**src/rtl/pair_triple_event_counter_pkg.sv**
```systemverilog
// Shared types and constants for the pair/triple event counter slice.
package pair_triple_event_pkg;

  typedef enum logic [1:0] {
    IDLE    = 2'd0,
    ARM     = 2'd1,
    ACTIVE  = 2'd2,
    RELEASE = 2'd3
  } state_e;

  localparam int RUN_W        = 4;
  localparam int DEBOUNCE_MIN = 1;
  localparam int DEBOUNCE_MAX = 15;
  localparam int CNT_W_MIN    = 2;
  localparam int CNT_W_MAX    = 16;

  // 2-of-3 majority: true when at least two inputs are high.
  function automatic logic maj3(input logic [2:0] v);
    return (v[0] & v[1]) | (v[1] & v[2]) | (v[0] & v[2]);
  endfunction

endpackage

```
**src/rtl/pair_triple_event_counter_if.sv**
```systemverilog
// Report channel: valid/ready handshake carrying the latest event count.
interface pair_triple_event_counter_if #(
  parameter int CNT_W = 8
) ();
  logic             out_val;
  logic             out_rdy;
  logic [CNT_W-1:0] out_count;

  modport master (output out_val, output out_count, input out_rdy);
  modport slave  (input out_val, input out_count, output out_rdy);
endinterface

```
**src/rtl/pair_triple_event_counter_debounce.sv**
```systemverilog
// Samples the raw inputs, forms the majority and debounces it with a
// run-length FSM. fire_o is a single-cycle pulse, valid for the edge at
// which the qualifying sample completes the run.
module pair_triple_debounce
  import pair_triple_event_pkg::*;
#(
  parameter int DEBOUNCE = 3
) (
  input  logic       clk,
  input  logic       rst_n,
  input  logic       en_i,
  input  logic       clear_i,
  input  logic [2:0] in_i,
  output logic       fire_o
);

  localparam logic [RUN_W-1:0] DEB_R = RUN_W'(DEBOUNCE);
  localparam logic [RUN_W-1:0] ONE_R = RUN_W'(1);

  logic [2:0]       s_q;
  state_e           state_q, state_d;
  logic [RUN_W-1:0] run_q, run_d, run_inc;
  logic             det;

  assign det     = maj3(s_q);
  assign run_inc = run_q + ONE_R;

  // Sample register, state and run counter; everything holds while en_i=0.
  always_ff @(posedge clk or negedge rst_n) begin
    if (!rst_n) begin
      s_q     <= '0;
      state_q <= IDLE;
      run_q   <= '0;
    end else if (clear_i) begin
      s_q     <= '0;
      state_q <= IDLE;
      run_q   <= '0;
    end else if (en_i) begin
      s_q     <= in_i;
      state_q <= state_d;
      run_q   <= run_d;
    end
  end

  // Next state, run length and fire pulse; only meaningful when en_i=1.
  always_comb begin
    state_d = state_q;
    run_d   = run_q;
    fire_o  = 1'b0;
    if (en_i) begin
      unique case (state_q)
        IDLE: if (det) begin
          run_d = ONE_R;
          if (DEBOUNCE == 1) begin
            fire_o  = 1'b1;
            state_d = ACTIVE;
          end else begin
            state_d = ARM;
          end
        end
        ARM: if (det) begin
          run_d = run_inc;
          if (run_inc == DEB_R) begin
            fire_o  = 1'b1;
            state_d = ACTIVE;
          end
        end else begin
          // glitch shorter than DEBOUNCE: drop it without an event
          run_d   = '0;
          state_d = IDLE;
        end
        ACTIVE: if (!det) begin
          run_d   = ONE_R;
          state_d = (DEBOUNCE == 1) ? IDLE : RELEASE;
        end
        RELEASE: if (!det) begin
          run_d = run_inc;
          if (run_inc == DEB_R) state_d = IDLE;
        end else begin
          run_d   = '0;
          state_d = ACTIVE;
        end
        default: state_d = IDLE;
      endcase
    end
  end

endmodule

```
**src/rtl/pair_triple_event_counter.sv**
```systemverilog
// Counts debounced 2-of-3 majority events in a saturating counter and
// reports each new count over a valid/ready channel, newest value wins.
module pair_triple_event_counter
  import pair_triple_event_pkg::*;
#(
  parameter int DEBOUNCE = 3,
  parameter int CNT_W    = 8
) (
  input  logic                         clk,
  input  logic                         rst_n,
  input  logic                         en_i,
  input  logic                         clear_i,
  input  logic                         in0_i,
  input  logic                         in1_i,
  input  logic                         in2_i,
  pair_triple_event_counter_if.master  rpt,
  output logic [CNT_W-1:0]             count_o,
  output logic                         saturated_o,
  output logic                         dropped_o
);

  if (DEBOUNCE < DEBOUNCE_MIN || DEBOUNCE > DEBOUNCE_MAX) begin : g_bad_deb
    $error("DEBOUNCE out of range");
  end
  if (CNT_W < CNT_W_MIN || CNT_W > CNT_W_MAX) begin : g_bad_cnt
    $error("CNT_W out of range");
  end

  localparam logic [CNT_W-1:0] CNT_MAX = '1;

  logic             fire;
  logic [CNT_W-1:0] count_q, count_d, cnt_inc;
  logic [CNT_W-1:0] out_count_q, out_count_d;
  logic             out_val_q, out_val_d;
  logic             sat_q, sat_d;
  logic             drop_q, drop_d;

  pair_triple_debounce #(.DEBOUNCE(DEBOUNCE)) u_deb (
    .clk     (clk),
    .rst_n   (rst_n),
    .en_i    (en_i),
    .clear_i (clear_i),
    .in_i    ({in2_i, in1_i, in0_i}),
    .fire_o  (fire)
  );

  assign cnt_inc = (count_q == CNT_MAX) ? CNT_MAX : count_q + CNT_W'(1);

  // Counter, report register and sticky flags next state.
  always_comb begin
    count_d     = count_q;
    out_count_d = out_count_q;
    out_val_d   = out_val_q;
    sat_d       = sat_q;
    drop_d      = drop_q;
    if (fire) begin
      count_d     = cnt_inc;
      out_count_d = cnt_inc;
      out_val_d   = 1'b1;
      if (cnt_inc == CNT_MAX) sat_d = 1'b1;
      // pending report not taken this edge is lost to the newer one
      if (out_val_q && !rpt.out_rdy) drop_d = 1'b1;
    end else if (out_val_q && rpt.out_rdy) begin
      out_val_d = 1'b0;
    end
  end

  // Report-side state; clear has priority over everything but reset.
  always_ff @(posedge clk or negedge rst_n) begin
    if (!rst_n) begin
      count_q     <= '0;
      out_count_q <= '0;
      out_val_q   <= 1'b0;
      sat_q       <= 1'b0;
      drop_q      <= 1'b0;
    end else if (clear_i) begin
      count_q     <= '0;
      out_count_q <= '0;
      out_val_q   <= 1'b0;
      sat_q       <= 1'b0;
      drop_q      <= 1'b0;
    end else begin
      count_q     <= count_d;
      out_count_q <= out_count_d;
      out_val_q   <= out_val_d;
      sat_q       <= sat_d;
      drop_q      <= drop_d;
    end
  end

  assign rpt.out_val   = out_val_q;
  assign rpt.out_count = out_count_q;
  assign count_o       = count_q;
  assign saturated_o   = sat_q;
  assign dropped_o     = drop_q;

endmodule

```
**src/flat_wrapper.sv**
```systemverilog
// flat-port wrapper written by rule: the top's interface ports become plain ports
module pair_triple_event_counter_flat import pair_triple_event_pkg::*;
#(
  parameter int DEBOUNCE = 3,
  parameter int CNT_W    = 8
)
  (clk, rst_n, en_i, clear_i, in0_i, in1_i, in2_i, count_o, saturated_o, dropped_o, rpt_out_val, rpt_out_count, rpt_out_rdy);
  pair_triple_event_counter_if #(.CNT_W(CNT_W)) rpt_i ();
  input  logic clk;
  input  logic rst_n;
  input  logic en_i;
  input  logic clear_i;
  input  logic in0_i;
  input  logic in1_i;
  input  logic in2_i;
  output logic [CNT_W-1:0] count_o;
  output logic saturated_o;
  output logic dropped_o;
  output wire logic [$bits(rpt_i.out_val)-1:0] rpt_out_val;
  output wire logic [$bits(rpt_i.out_count)-1:0] rpt_out_count;
  input wire logic [$bits(rpt_i.out_rdy)-1:0] rpt_out_rdy;
  assign rpt_out_val = rpt_i.out_val;
  assign rpt_out_count = rpt_i.out_count;
  assign rpt_i.out_rdy = rpt_out_rdy;
  pair_triple_event_counter #(.DEBOUNCE(DEBOUNCE), .CNT_W(CNT_W)) u_core (.clk(clk), .rst_n(rst_n), .en_i(en_i), .clear_i(clear_i), .in0_i(in0_i), .in1_i(in1_i), .in2_i(in2_i), .rpt(rpt_i), .count_o(count_o), .saturated_o(saturated_o), .dropped_o(dropped_o));
endmodule
```
**config.mk**
```make
export PLATFORM = ihp-sg13g2
export DESIGN_NAME = pair_triple_event_counter_flat
export DESIGN_NICKNAME = d
export VERILOG_FILES = /design/src/rtl/pair_triple_event_counter_pkg.sv /design/src/rtl/pair_triple_event_counter_if.sv /design/src/rtl/pair_triple_event_counter_debounce.sv /design/src/rtl/pair_triple_event_counter.sv /design/src/flat_wrapper.sv
export SDC_FILE = /design/constraint.sdc
export NUM_CORES = 1
export LEC_CHECK = 0
export BUFFER_PORTS_ARGS = -buffer_cell sg13g2_buf_2
export CORE_AREA = 20 20 83 86
export CTS_CLUSTER_DIAMETER = 200
export DETAILED_ROUTE_END_ITERATION = 8
export DIE_AREA = 0 0 103 106
export HOLD_SLACK_MARGIN = 0.08
export MAX_ROUTING_LAYER = Metal4
export PLACE_DENSITY_LB_ADDON = 0.1
export SLEW_MARGIN = 40
export SYNTH_ARGS = -nofsm -noshare
export SYNTH_HDL_FRONTEND = slang
export SYNTH_SLANG_ARGS = --single-unit
```
**constraint.sdc**
```tcl
create_clock -name clk -period 1.17 [get_ports clk]
set_input_delay 0.1755 -clock clk [delete_from_list [all_inputs] [get_ports clk]]
set_output_delay 0.1755 -clock clk [all_outputs]
set_load 0.01 [all_outputs]
```
==> results of run 1 <==
## worst register-to-register path: stages, from the launching register on
cell      delay (ps)
dfrbpq_1         210
or2_1            140
or4_1            240
nor4_2           160
and4_1           190
nor3_1            30
## path summary, 6_finish.rpt
check | end | slack (ps) | depth (start not counted)
setup reg to reg | u_core.count_o[4] | 90 | 5
max in group asynchronous | u_core.count_o[0] | 680 | 2
min in group asynchronous | u_core.u_deb.run_q[2] | 190 | 1
hold reg to reg | u_core.dropped_o | 300 | 2
hold / removal | u_core.u_deb.state_q[1] | 140 | 2
setup / recovery | u_core.count_o[4] | 90 | 5
## layer usage
| metal | track usage [%] | share of wire (%) | vias to the layer above |
|---|---|---|---|
| Metal5 | - | 0 | - |
| Metal4 | 0.322 | 4.2 | 0 |
| Metal1 | - | - | 560 |
| Metal3 | 7.37 | 40 | 33 |
| Metal2 | 14.4 | 55 | 485 |
## layout make-up
class,count,area (µm²)
clock buffers,5,45.4
fillers,198,1390
inverters,6,32.7
multi-input cells,100,954
flip-flops and latches,20,983
repair buffers,44,370
## layout by cell type (no fill, tap or decap), drive strengths merged, types with 2 or more instances in the layout
cell	Yosys	routed
buf	12	49
dfrbpq	20	20
nand2	19	19
a21oi	18	18
nor2	12	12
nor3	10	10
o21ai	7	7
inv	6	6
or2	6	6
and3	5	5
nand2b	5	5
nand3	4	4
and4	4	4
and2	2	2
nor2b	2	2
nand4	2	2
nor4	2	2
## cells in the mapped netlist, types with 2 or more instances
library cell  instances
dfrbpq_1             20
a21oi_1              18
nand2_1              18
nor2_1               11
buf_1                 9
nor3_1                9
o21ai_1               7
inv_1                 6
and3_1                5
or2_1                 5
nand2b_1              4
nand3_1               4
and4_1                3
and2_1                2
nand4_1               2
nor2b_1               2
## stage by stage
stage / hold slack (ps) / area (µm²) / setup WS (ps) / power (mW) / setup TNS (ps)
final: 135 / 2390 / 91.0 / 1.21 / 0
after global routing: 123 / 2390 / -1.69 / 1.25 / -1.69
after CTS: 132 / 2340 / 55.2 / 1.22 / 0
after detailed placement: 285 / 2300 / 79.7 / 0.997 / 0
after global placement: 278 / 2300 / 93.1 / 0.995 / 0
after floorplan: 273 / 2070 / 143 / 0.975 / 0
## state kept, by name, summed over array words and instances, names as in the netlist
register and cells:
u_core.u_deb.s_q 3, u_core.saturated_o 1, u_core.rpt.out_val 1, u_core.u_deb.run_q 4
u_core.u_deb.state_q 2, u_core.count_o 8, u_core.dropped_o 1
## what timing repair did
item,in CTS,in global routing
gates resized for setup,0,3
setup buffers,0,4
setup endpoints to repair,0,4
## kinds of logic after synthesis
kind of cell	synth area share, %
compound gates	11.7
buf+inv	7.02
flops	47.4
simple gates	33.9
## power by group through the flow
stage	logic, mW	registers, mW	clock network, mW
after floorplan	0.0288	0.946	0
after global placement	0.0493	0.946	0
after detailed placement	0.0508	0.946	0
after CTS	0.0509	0.930	0.235
after global routing	0.0597	0.930	0.260
final	0.0532	0.931	0.228
==> results.md, run 1 <==
* Status: finished clean
* Core area at 3770 µm²
* Seq/Total Area, Yosys at 47.4%
* Drt pass-1 iters at 4
* Layout Skew at 4.97 ps
* Synthesized Nets at 146
* Psw at 0.180 mW
* Placed Cells at 166
* Startpoint Class: register
* Largest area contributor in the netlist: dfrbpq_1
* Detail Route Antenna Nets at 0
* I/O Pins at 27
* Worst Path Arrival at 1170 ps
* Largest delay share family, worst path: simple AND/OR/NAND/NOR gates
* Metal3 Wirelength at 1580 µm
* Worst setup path startpoint: u_core.u_deb.run_q[2]
* Starting DRT DRC Count at 105
* Count of final setup violators at 0
* Crit end category: register
* Global-route wire length before repair at 6220 µm
* Slew headroom at 90.8%
* Critical path type: reg -> reg
* Area Overhead vs Synth at 15.4%
* Diodes inserted at 0
* Switching part of the total power at 14.8%
* Synth Register Bits at 20
* Clk root buf: buf_2
* # port buffers at 26
* Hold Crit Class: in -> reg
* Number of max-cap violations at 0
* Tap Count at 0
* Detailed Route WL at 3930 µm
* Clock input transition at the sequential cells of the worst setup and hold paths at 60 ps
* Fmax at 927 MHz
* Via density at 6.16
* Power share of the clock group at 18.8%
* Period minus WS final at 1080 ps
* Max-fanout violation count at 0
* YS warnings at 1
* Final Util at 63.2%
* Sequential fraction of design power at 76.8%
* Critical path's slowest cell: or4_1
* Pint at 1.03 mW
* Crit-path max FO at 3
* Crit-path cells: or2_1 > or4_1 > nor4_2 > and4_1 > nor3_1
* Pin count of the biggest net entering global routing at 9
* H-tree levels at 2
* Clock Latency Late Sink at 200 ps
* Cell Count, Final, Fillers Out at 175
* Clock sink total at 20
* DRT Metal2 WL at 2180 µm
* Final #Nets at 185
* Die Ht at 106 µm
* TritonCTS Buffers at 5
* Maximum vdd drop at 3860 µV
* Synth Instances at 138
* Vias in the first global route at 1035
* DP HPWL at 3070 µm
* CTS max path bufs at 2
* CTS tree: done
* Fin crit share at 92.2%
* Main flop type after synthesis: dfrbpq_1
* PD cells at 508 nW/µm²
* Share of the synthesized area in the top cell type at 47.4%
* Comb pwr share at 4.4%
* Site Rows at 16
* Number of remaining DRC errors at 0
* Reg2Reg Launch Point: u_core.u_deb.run_q[2]
* Die Span X at 103 µm
* Hold-fix buffers at CTS at 0
* GR Util All Layers at 7.38%
* Cell variety after synth at 29
* Crit-path max cell delay at 240 ps
* Layout cell share with drive strength beyond 1 at 24.6%
* Total gr overflow at 0
* WL Metal4 at 165 µm
* WL/cell at 22.4 µm
* Max Slew Vio Count at 0
* Synth area leaders: dfrbpq_1 (47%), a21oi_1 (7.9%), nand2_1 (6.3%)
* HP Start: clear_i
* Final RePlAce weighted congestion at 0.606
* Initial Utilization at 54.8%
* Initial antenna violation count at 0
* Post-Syn Area at 2070 µm²
* Mapped Avg Cell Area at 15.0 µm²
* Routed via count at 1078
* Final Hold Vio Count at 0
* Crit path buffers/inverters at 0
* Die area at 10900 µm²
* Static Leak at 98.5 nW
* CP Data Required Time at 1260 ps
* Worst Max-Slew Pin Slew at 229 ps
Power figures use the tool's default switching activity.
==> run 2, diff against run 1 <==
--- a/config.mk
+++ b/config.mk
@@ -5,9 +5,11 @@
 export SDC_FILE = /design/constraint.sdc
 export NUM_CORES = 1
 export LEC_CHECK = 0
+export ABC_AREA = 1
 export BUFFER_PORTS_ARGS = -buffer_cell sg13g2_buf_2
 export CORE_AREA = 20 20 83 86
 export CTS_CLUSTER_DIAMETER = 200
+export CTS_CLUSTER_SIZE = 8
 export DETAILED_ROUTE_END_ITERATION = 8
 export DIE_AREA = 0 0 103 106
 export HOLD_SLACK_MARGIN = 0.08
==> results.md, run 2 <==
* Status: finished clean
* Count leader, synth: inv_1
* Final Util at 66.0%
* Max Slew Vio Count at 0
* Critical path type: reg -> reg
* Mapped Avg Cell Area at 14.4 µm²
* Worst Max-Slew Pin Slew at 191 ps
* # port buffers at 26
* WL Metal4 at 118 µm
* Tap Count at 0
* HP Start: in2_i
* Maximum vdd drop at 7770 µV
* Slew headroom at 92.4%
* Number of remaining DRC errors at 0
* Die Span X at 103 µm
* Design area at 2490 µm²
* Crit-path max FO at 5
* Routed via count at 1065
* Final Hold Vio Count at 0
* Final WS setup at 66.0 ps
* Main flop type after synthesis: dfrbpq_1
* Layout Skew at 10.6 ps
* H-tree levels at 2
* Most frequent cells in the layout: buf_2 (32), inv_1 (19), buf_1 (19)
* DP Area at 2280 µm²
* Detail Route Antenna Nets at 0
* Pin count of the biggest net entering global routing at 9
* Final #Nets at 197
* Seq/Total Area, Yosys at 47.5%
* Count of final setup violators at 0
* GR Util All Layers at 7.15%
* Period minus WS final at 1100 ps
* Leading cell type in the layout, fill and taps excluded: buf_2
* Static Leak at 90.9 nW
* PD cells at 568 nW/µm²
* Synth cell count leaders: inv_1 (21), dfrbpq_1 (20), o21ai_1 (18)
* Cell variety after synth at 21
* Clock input transition at the sequential cells of the worst setup and hold paths at 60 ps
* Max FFs per register at 8
* Crit end category: register
* Diodes inserted at 0
* Worst setup path startpoint: u_core.u_deb.s_q[2]
* Worst Path Arrival at 1180 ps
* Worst hold margin at 149 ps
* Area Overhead vs Synth at 20.7%
* Hold-fix buffers at CTS at 0
* CTS tree: done
* Max-fanout violation count at 0
* Metal3 Wirelength at 1480 µm
* Fmax at 906 MHz
* DP HPWL at 3040 µm
* I/O Pins at 27
* Drt pass-1 iters at 4
* Core area at 3770 µm²
* Reg2Reg Launch Point: u_core.u_deb.s_q[2]
* Site Rows at 16
* Die area at 10900 µm²
* Synth Register Bits at 20
* Clock sink total at 20
* Pwr Total at 1.41 mW
* Initial antenna violation count at 0
* CP Data Required Time at 1240 ps
* DRT Metal2 WL at 2370 µm
* Synth area leaders: dfrbpq_1 (47%), o21ai_1 (7.9%), inv_1 (5.5%)
* YS warnings at 1
* TritonCTS Buffers at 5
* Die Ht at 106 µm
* Total gr overflow at 0
* Post-Syn Area at 2060 µm²
* Layout cell share with drive strength beyond 1 at 35.3%
* Starting DRT DRC Count at 50
* Synthesized Nets at 151
* Startpoint Class: register
* Clock Latency Late Sink at 190 ps
* Clk root buf: buf_2
* CTS max path bufs at 2
* Synth Instances at 143
* Number of max-cap violations at 0
* Hold Crit Class: in -> reg
* Via density at 5.70
* Setup slack at placement at 45.4 ps
* Largest area contributor in the netlist: dfrbpq_1
* Detailed Route WL at 3970 µm
* Share of the synthesized area in the top cell type at 47.5%
* Final RePlAce weighted congestion at 0.571
* Global-route wire length before repair at 6010 µm
* Initial Utilization at 54.7%
* Fin crit share at 94.4%
* Vias in the first global route at 986
* WL/cell at 21.2 µm
[run 2: cell types whose count changed after synthesis, moves of 7 or more]
cell | previous run | this run
a21oi_1 | 18 | 8
inv_1 | 6 | 21
nand2_1 | 18 | 11
nand3_1 | 4 | 11
nor3_1 | 9 | 1
o21ai_1 | 7 | 18
[run 2: final cells by class]
| cell class | count | area (µm²) |
|---|---|---|
| inverters | 24 | 140 |
| fillers | 210 | 1280 |
| flip-flops and latches | 20 | 991 |
| clock buffers | 5 | 45.4 |
| multi-input cells | 91 | 907 |
| repair buffers | 47 | 406 |
[run 2: what timing repair did]
action                                  CTS  global route
hold endpoints to repair                  0             0
resized for setup                         0            13
setup buffers                             0            15
endpoints found under the setup margin    0            11
[run 2: worst max-delay path, cell delays in order, from the launching register on]
cell and delay [ps]:
dfrbpq_2 210, nand2_1 40, nand2_1 50, nand2_2 70, xnor2_1 120, nor2_2 60
nor2_2 120, nand3_1 140, inv_1 70, nor2_1 50, nor3_2 70
[run 2: final timing paths]
path	end	slack, ps	depth (start not counted)
min in group asynchronous	u_core.u_deb.s_q[1]	170	1
setup reg to reg	u_core.u_deb.run_q[2]	70	10
max in group asynchronous	u_core.count_o[2]	750	2
hold / removal	u_core.u_deb.s_q[2]	150	3
setup / recovery	u_core.u_deb.run_q[2]	70	10
hold reg to reg	u_core.dropped_o	300	2
[run 2: metal layers]
metal	share of wire [%]	vias up	track usage [%]
Metal4	3.0	0	0
Metal3	37	31	6.81
Metal2	60	474	14.8
Metal5	0	-	-
Metal1	-	560	-
[run 2: kinds of logic after synthesis]
logic type	Yosys count	share of synthesized area, %
xor gates and xnor gates	6	4.22
buffers and inverters	32	9.41
AOI/OAI and AO/OA	30	13.9
and+or+nand+nor	55	25.0
DFF	20	47.5
[run 2: stage by stage]
step / instances / TNS (ps)
2_1_floorplan: 143 / 0
3_5_place_dp: 167 / 0
6_report: 187 / 0
4_1_cts: 172 / 0
3_3_place_gp: 167 / 0
5_1_grt: 187 / -48.3
[run 2: where the power goes]
part	total, mW	switching, mW	internal, mW
combinational	0.166	0.104	0.0621
sequential	1.02	0.0312	0.991
clock	0.225	0.140	0.0850
total	1.41	0.275	1.14
==> run 3, diff against run 2 <==
--- a/config.mk
+++ b/config.mk
@@ -7,15 +7,16 @@
 export LEC_CHECK = 0
 export ABC_AREA = 1
 export BUFFER_PORTS_ARGS = -buffer_cell sg13g2_buf_2
-export CORE_AREA = 20 20 83 86
+export CORE_MARGIN = 20
+export CORE_UTILIZATION = 54
 export CTS_CLUSTER_DIAMETER = 200
 export CTS_CLUSTER_SIZE = 8
 export DETAILED_ROUTE_END_ITERATION = 8
-export DIE_AREA = 0 0 103 106
 export HOLD_SLACK_MARGIN = 0.08
 export MAX_ROUTING_LAYER = Metal4
 export PLACE_DENSITY_LB_ADDON = 0.1
 export SLEW_MARGIN = 40
 export SYNTH_ARGS = -nofsm -noshare
 export SYNTH_HDL_FRONTEND = slang
+export SYNTH_HIERARCHICAL = 1
 export SYNTH_SLANG_ARGS = --single-unit
==> results.md, run 3 <==
* Status: finished clean
* Switching part of the total power at 17.0%
* Synth cell count leaders: nand2_1 (24), dfrbpq_1 (20), inv_1 (18)
* Mapped Avg Cell Area at 14.2 µm²
* Detail Route Antenna Nets at 0
* Final #Nets at 201
* Clk root buf: buf_2
* Maximum vdd drop at 2600 µV
* Synth Instances at 148
* WL/cell at 20.8 µm
* RSZ-0062 raised after global routing: yes
* Final Hold Vio Count at 0
* Crit-path cells: nand3_1 > nor3_2 > nand4_1 > nand2_1 > nand2_1 > nor2_1 > nand2_1 > a21oi_2
* Max-fanout violation count at 0
* Post-Syn Area at 2100 µm²
* Pwr Total at 1.30 mW
* Worst Max-Slew Pin Slew at 206 ps
* Leading cell type in the layout, fill and taps excluded: buf_2
* PD cells at 516 nW/µm²
* Clock Latency Late Sink at 190 ps
* Crit path buffers/inverters at 0
* Crit-path max FO at 4
* GR Util All Layers at 7.69%
* Hold Path End: u_core/u_deb/s_q[2]
* Vias in the first global route at 1158
* Period minus WS final at 1130 ps
* Cell variety after synth at 21
* Starting DRT DRC Count at 22
* Pin count of the biggest net entering global routing at 9
* Power share of the clock group at 16.9%
* Max FFs per register at 8
* CP Data Required Time at 1240 ps
* Most frequent cells in the layout: buf_2 (31), nand2_1 (24), buf_1 (19)
* Die Ht at 102 µm
* Largest delay share family, worst path: simple AND/OR/NAND/NOR gates
* Crit end category: register
* Comb pwr share at 8.8%
* Critical path's slowest cell: dfrbpq_2
* Static Leak at 74.4 nW
* Count of final setup violators at 0
* Layout Skew at 3.96 ps
* Placed Cells at 180
* Worst Path Arrival at 1200 ps
* Count leader, synth: nand2_1
* Slew headroom at 91.8%
* CTS max path bufs at 2
* Filler Cells Inserted at 173
* Fin crit share at 96.6%
* Crit-path max cell delay at 210 ps
* Reg2Reg Launch Point: u_core/rpt.out_count[2]
* Clock input transition at the sequential cells of the worst setup and hold paths at 60 ps
* Fmax at 884 MHz
* Synth Register Bits at 20
* R2R Setup Slk at 40 ps
* Routed via count at 1102
* Total gr overflow at 0
* Via density at 5.77
* Share of the synthesized area in the top cell type at 46.6%
* Initial Utilization at 59.8%
* Detailed Route WL at 3970 µm
* Pint at 1.08 mW
* H-tree levels at 2
* Area Overhead vs Synth at 19.9%
* Final Util at 71.7%
* Number of remaining DRC errors at 0
* Synth area leaders: dfrbpq_1 (47%), nand2_1 (8.3%), o21ai_1 (7.3%)
* CTS tree: done
* Startpoint Class: register
* Largest area contributor in the netlist: dfrbpq_1
* Synthesized Nets at 156
* Core area at 3510 µm²
* Initial antenna violation count at 0
* TritonCTS Buffers at 5
* HP Start: in2_i
* DP HPWL at 3130 µm
* Clock sink total at 20
* FF-to-FF path depth at 8
* Layout cell share with drive strength beyond 1 at 30.9%
* Site Rows at 15
* YS warnings at 5
* Diodes inserted at 0
* Critical R2R Capture: u_core/saturated_o
* Hold-fix buffers at CTS at 0
* Die Span X at 102 µm
* Hold Path Cell Cnt at 3
* Tap Count at 0
* Die area at 10500 µm²
* # port buffers at 26
* Seq/Total Area, Yosys at 46.6%
* Worst hold margin at 161 ps
* Main flop type after synthesis: dfrbpq_1
* Max Slew Vio Count at 0
* Number of max-cap violations at 0
* Sequential fraction of design power at 74.4%
* Final RePlAce weighted congestion at 0.638
* Hold Crit Class: in -> reg
* Cell Count, Final, Fillers Out at 191
* Drt pass-1 iters at 4
* Critical path type: reg -> reg
* Worst path most repeated cell: nand2_1
* I/O Pins at 27
* Psw at 0.220 mW
* Global-route wire length before repair at 6490 µm
## run 3: cell count changes after synthesis, moves of 2 or more
cell | previous run | this run
nand2_1 | 11 | 24
nor2_2 | 6 | 0
nand3_1 | 11 | 15
inv_1 | 21 | 18
nand2b_1 | 4 | 1
a22oi_1 | 2 | 0
nor2_1 | 10 | 8
xnor2_1 | 5 | 7
## run 3: metrics by stage
stage	area, µm²	setup TNS (ps)	setup WS [ps]
2_1_floorplan	2110	0	38.0
3_3_place_gp	2390	0	95.8
3_5_place_dp	2390	0	61.6
4_1_cts	2440	0	23.6
5_1_grt	2520	-77.9	-41.5
6_report	2520	0	39.3
## run 3: layout make-up
type	instances	area, µm²	area share [%]
Clock buffer	5	45.4	1.80
Inverter	23	145	5.76
Multi-Input combinational cell	97	938	37.2
Sequential cell	20	992	39.4
Timing Repair Buffer	46	397	15.8
## run 3: worst max-delay path by stage
stage / startpoint / end / slack, ps / cells past startpoint
floorplan: u_core/u_deb/s_q[0] / u_core/rpt.out_count[6] / 40 / 8
global placement: u_core/u_deb/s_q[0] / u_core/saturated_o / 100 / 10
finish: u_core/rpt.out_count[2] / u_core/saturated_o / 40 / 8
detailed placement: u_core/rpt.out_count[0] / u_core/saturated_o / 60 / 8
global route: u_core/rpt.out_count[2] / u_core/saturated_o / -40 / 7
CTS: u_core/u_deb/s_q[0] / u_core/rpt.out_count[6] / 20 / 9
## run 3: power groups by stage
stage	combinational [mW]	clock [mW]	sequential [mW]
2_1_floorplan	0.0680	0	0.979
3_3_place_gp	0.107	0	0.977
3_5_place_dp	0.112	0	0.978
4_1_cts	0.113	0.224	0.963
5_1_grt	0.128	0.253	0.965
6_report	0.114	0.219	0.966
## run 3: cells by family after synthesis
logic type	Yosys count	share of synthesized area (%)
compound gates	26	11.5
xor+xnor	8	5.53
buf+inv	31	9.67
flops	20	46.6
simple gates	63	26.7
## run 3: tightest hold or removal path, delay by kind of cell
family	cells	cell delay, ps
AO/OA/AOI/OAI	1	40
buffers and inverters	1	60
AND/OR/NAND/NOR	1	40
## run 3: per-layer routing
layer / wire length, µm / global-route usage (%) / up-vias
Metal5: 0 / - / -
Metal4: 76 / 0 / 0
Metal3: 1990 / 9.78 / 28
Metal2: 1900 / 12.6 / 502
Metal1: - / - / 572
## run 3: timing repair
| item | in CTS | in global routing |
|---|---|---|
| resized for setup | 0 | 11 |
| endpoints found under the hold margin | 0 | 0 |
| setup endpoints to repair | 0 | 8 |
| setup buffers | 0 | 6 |
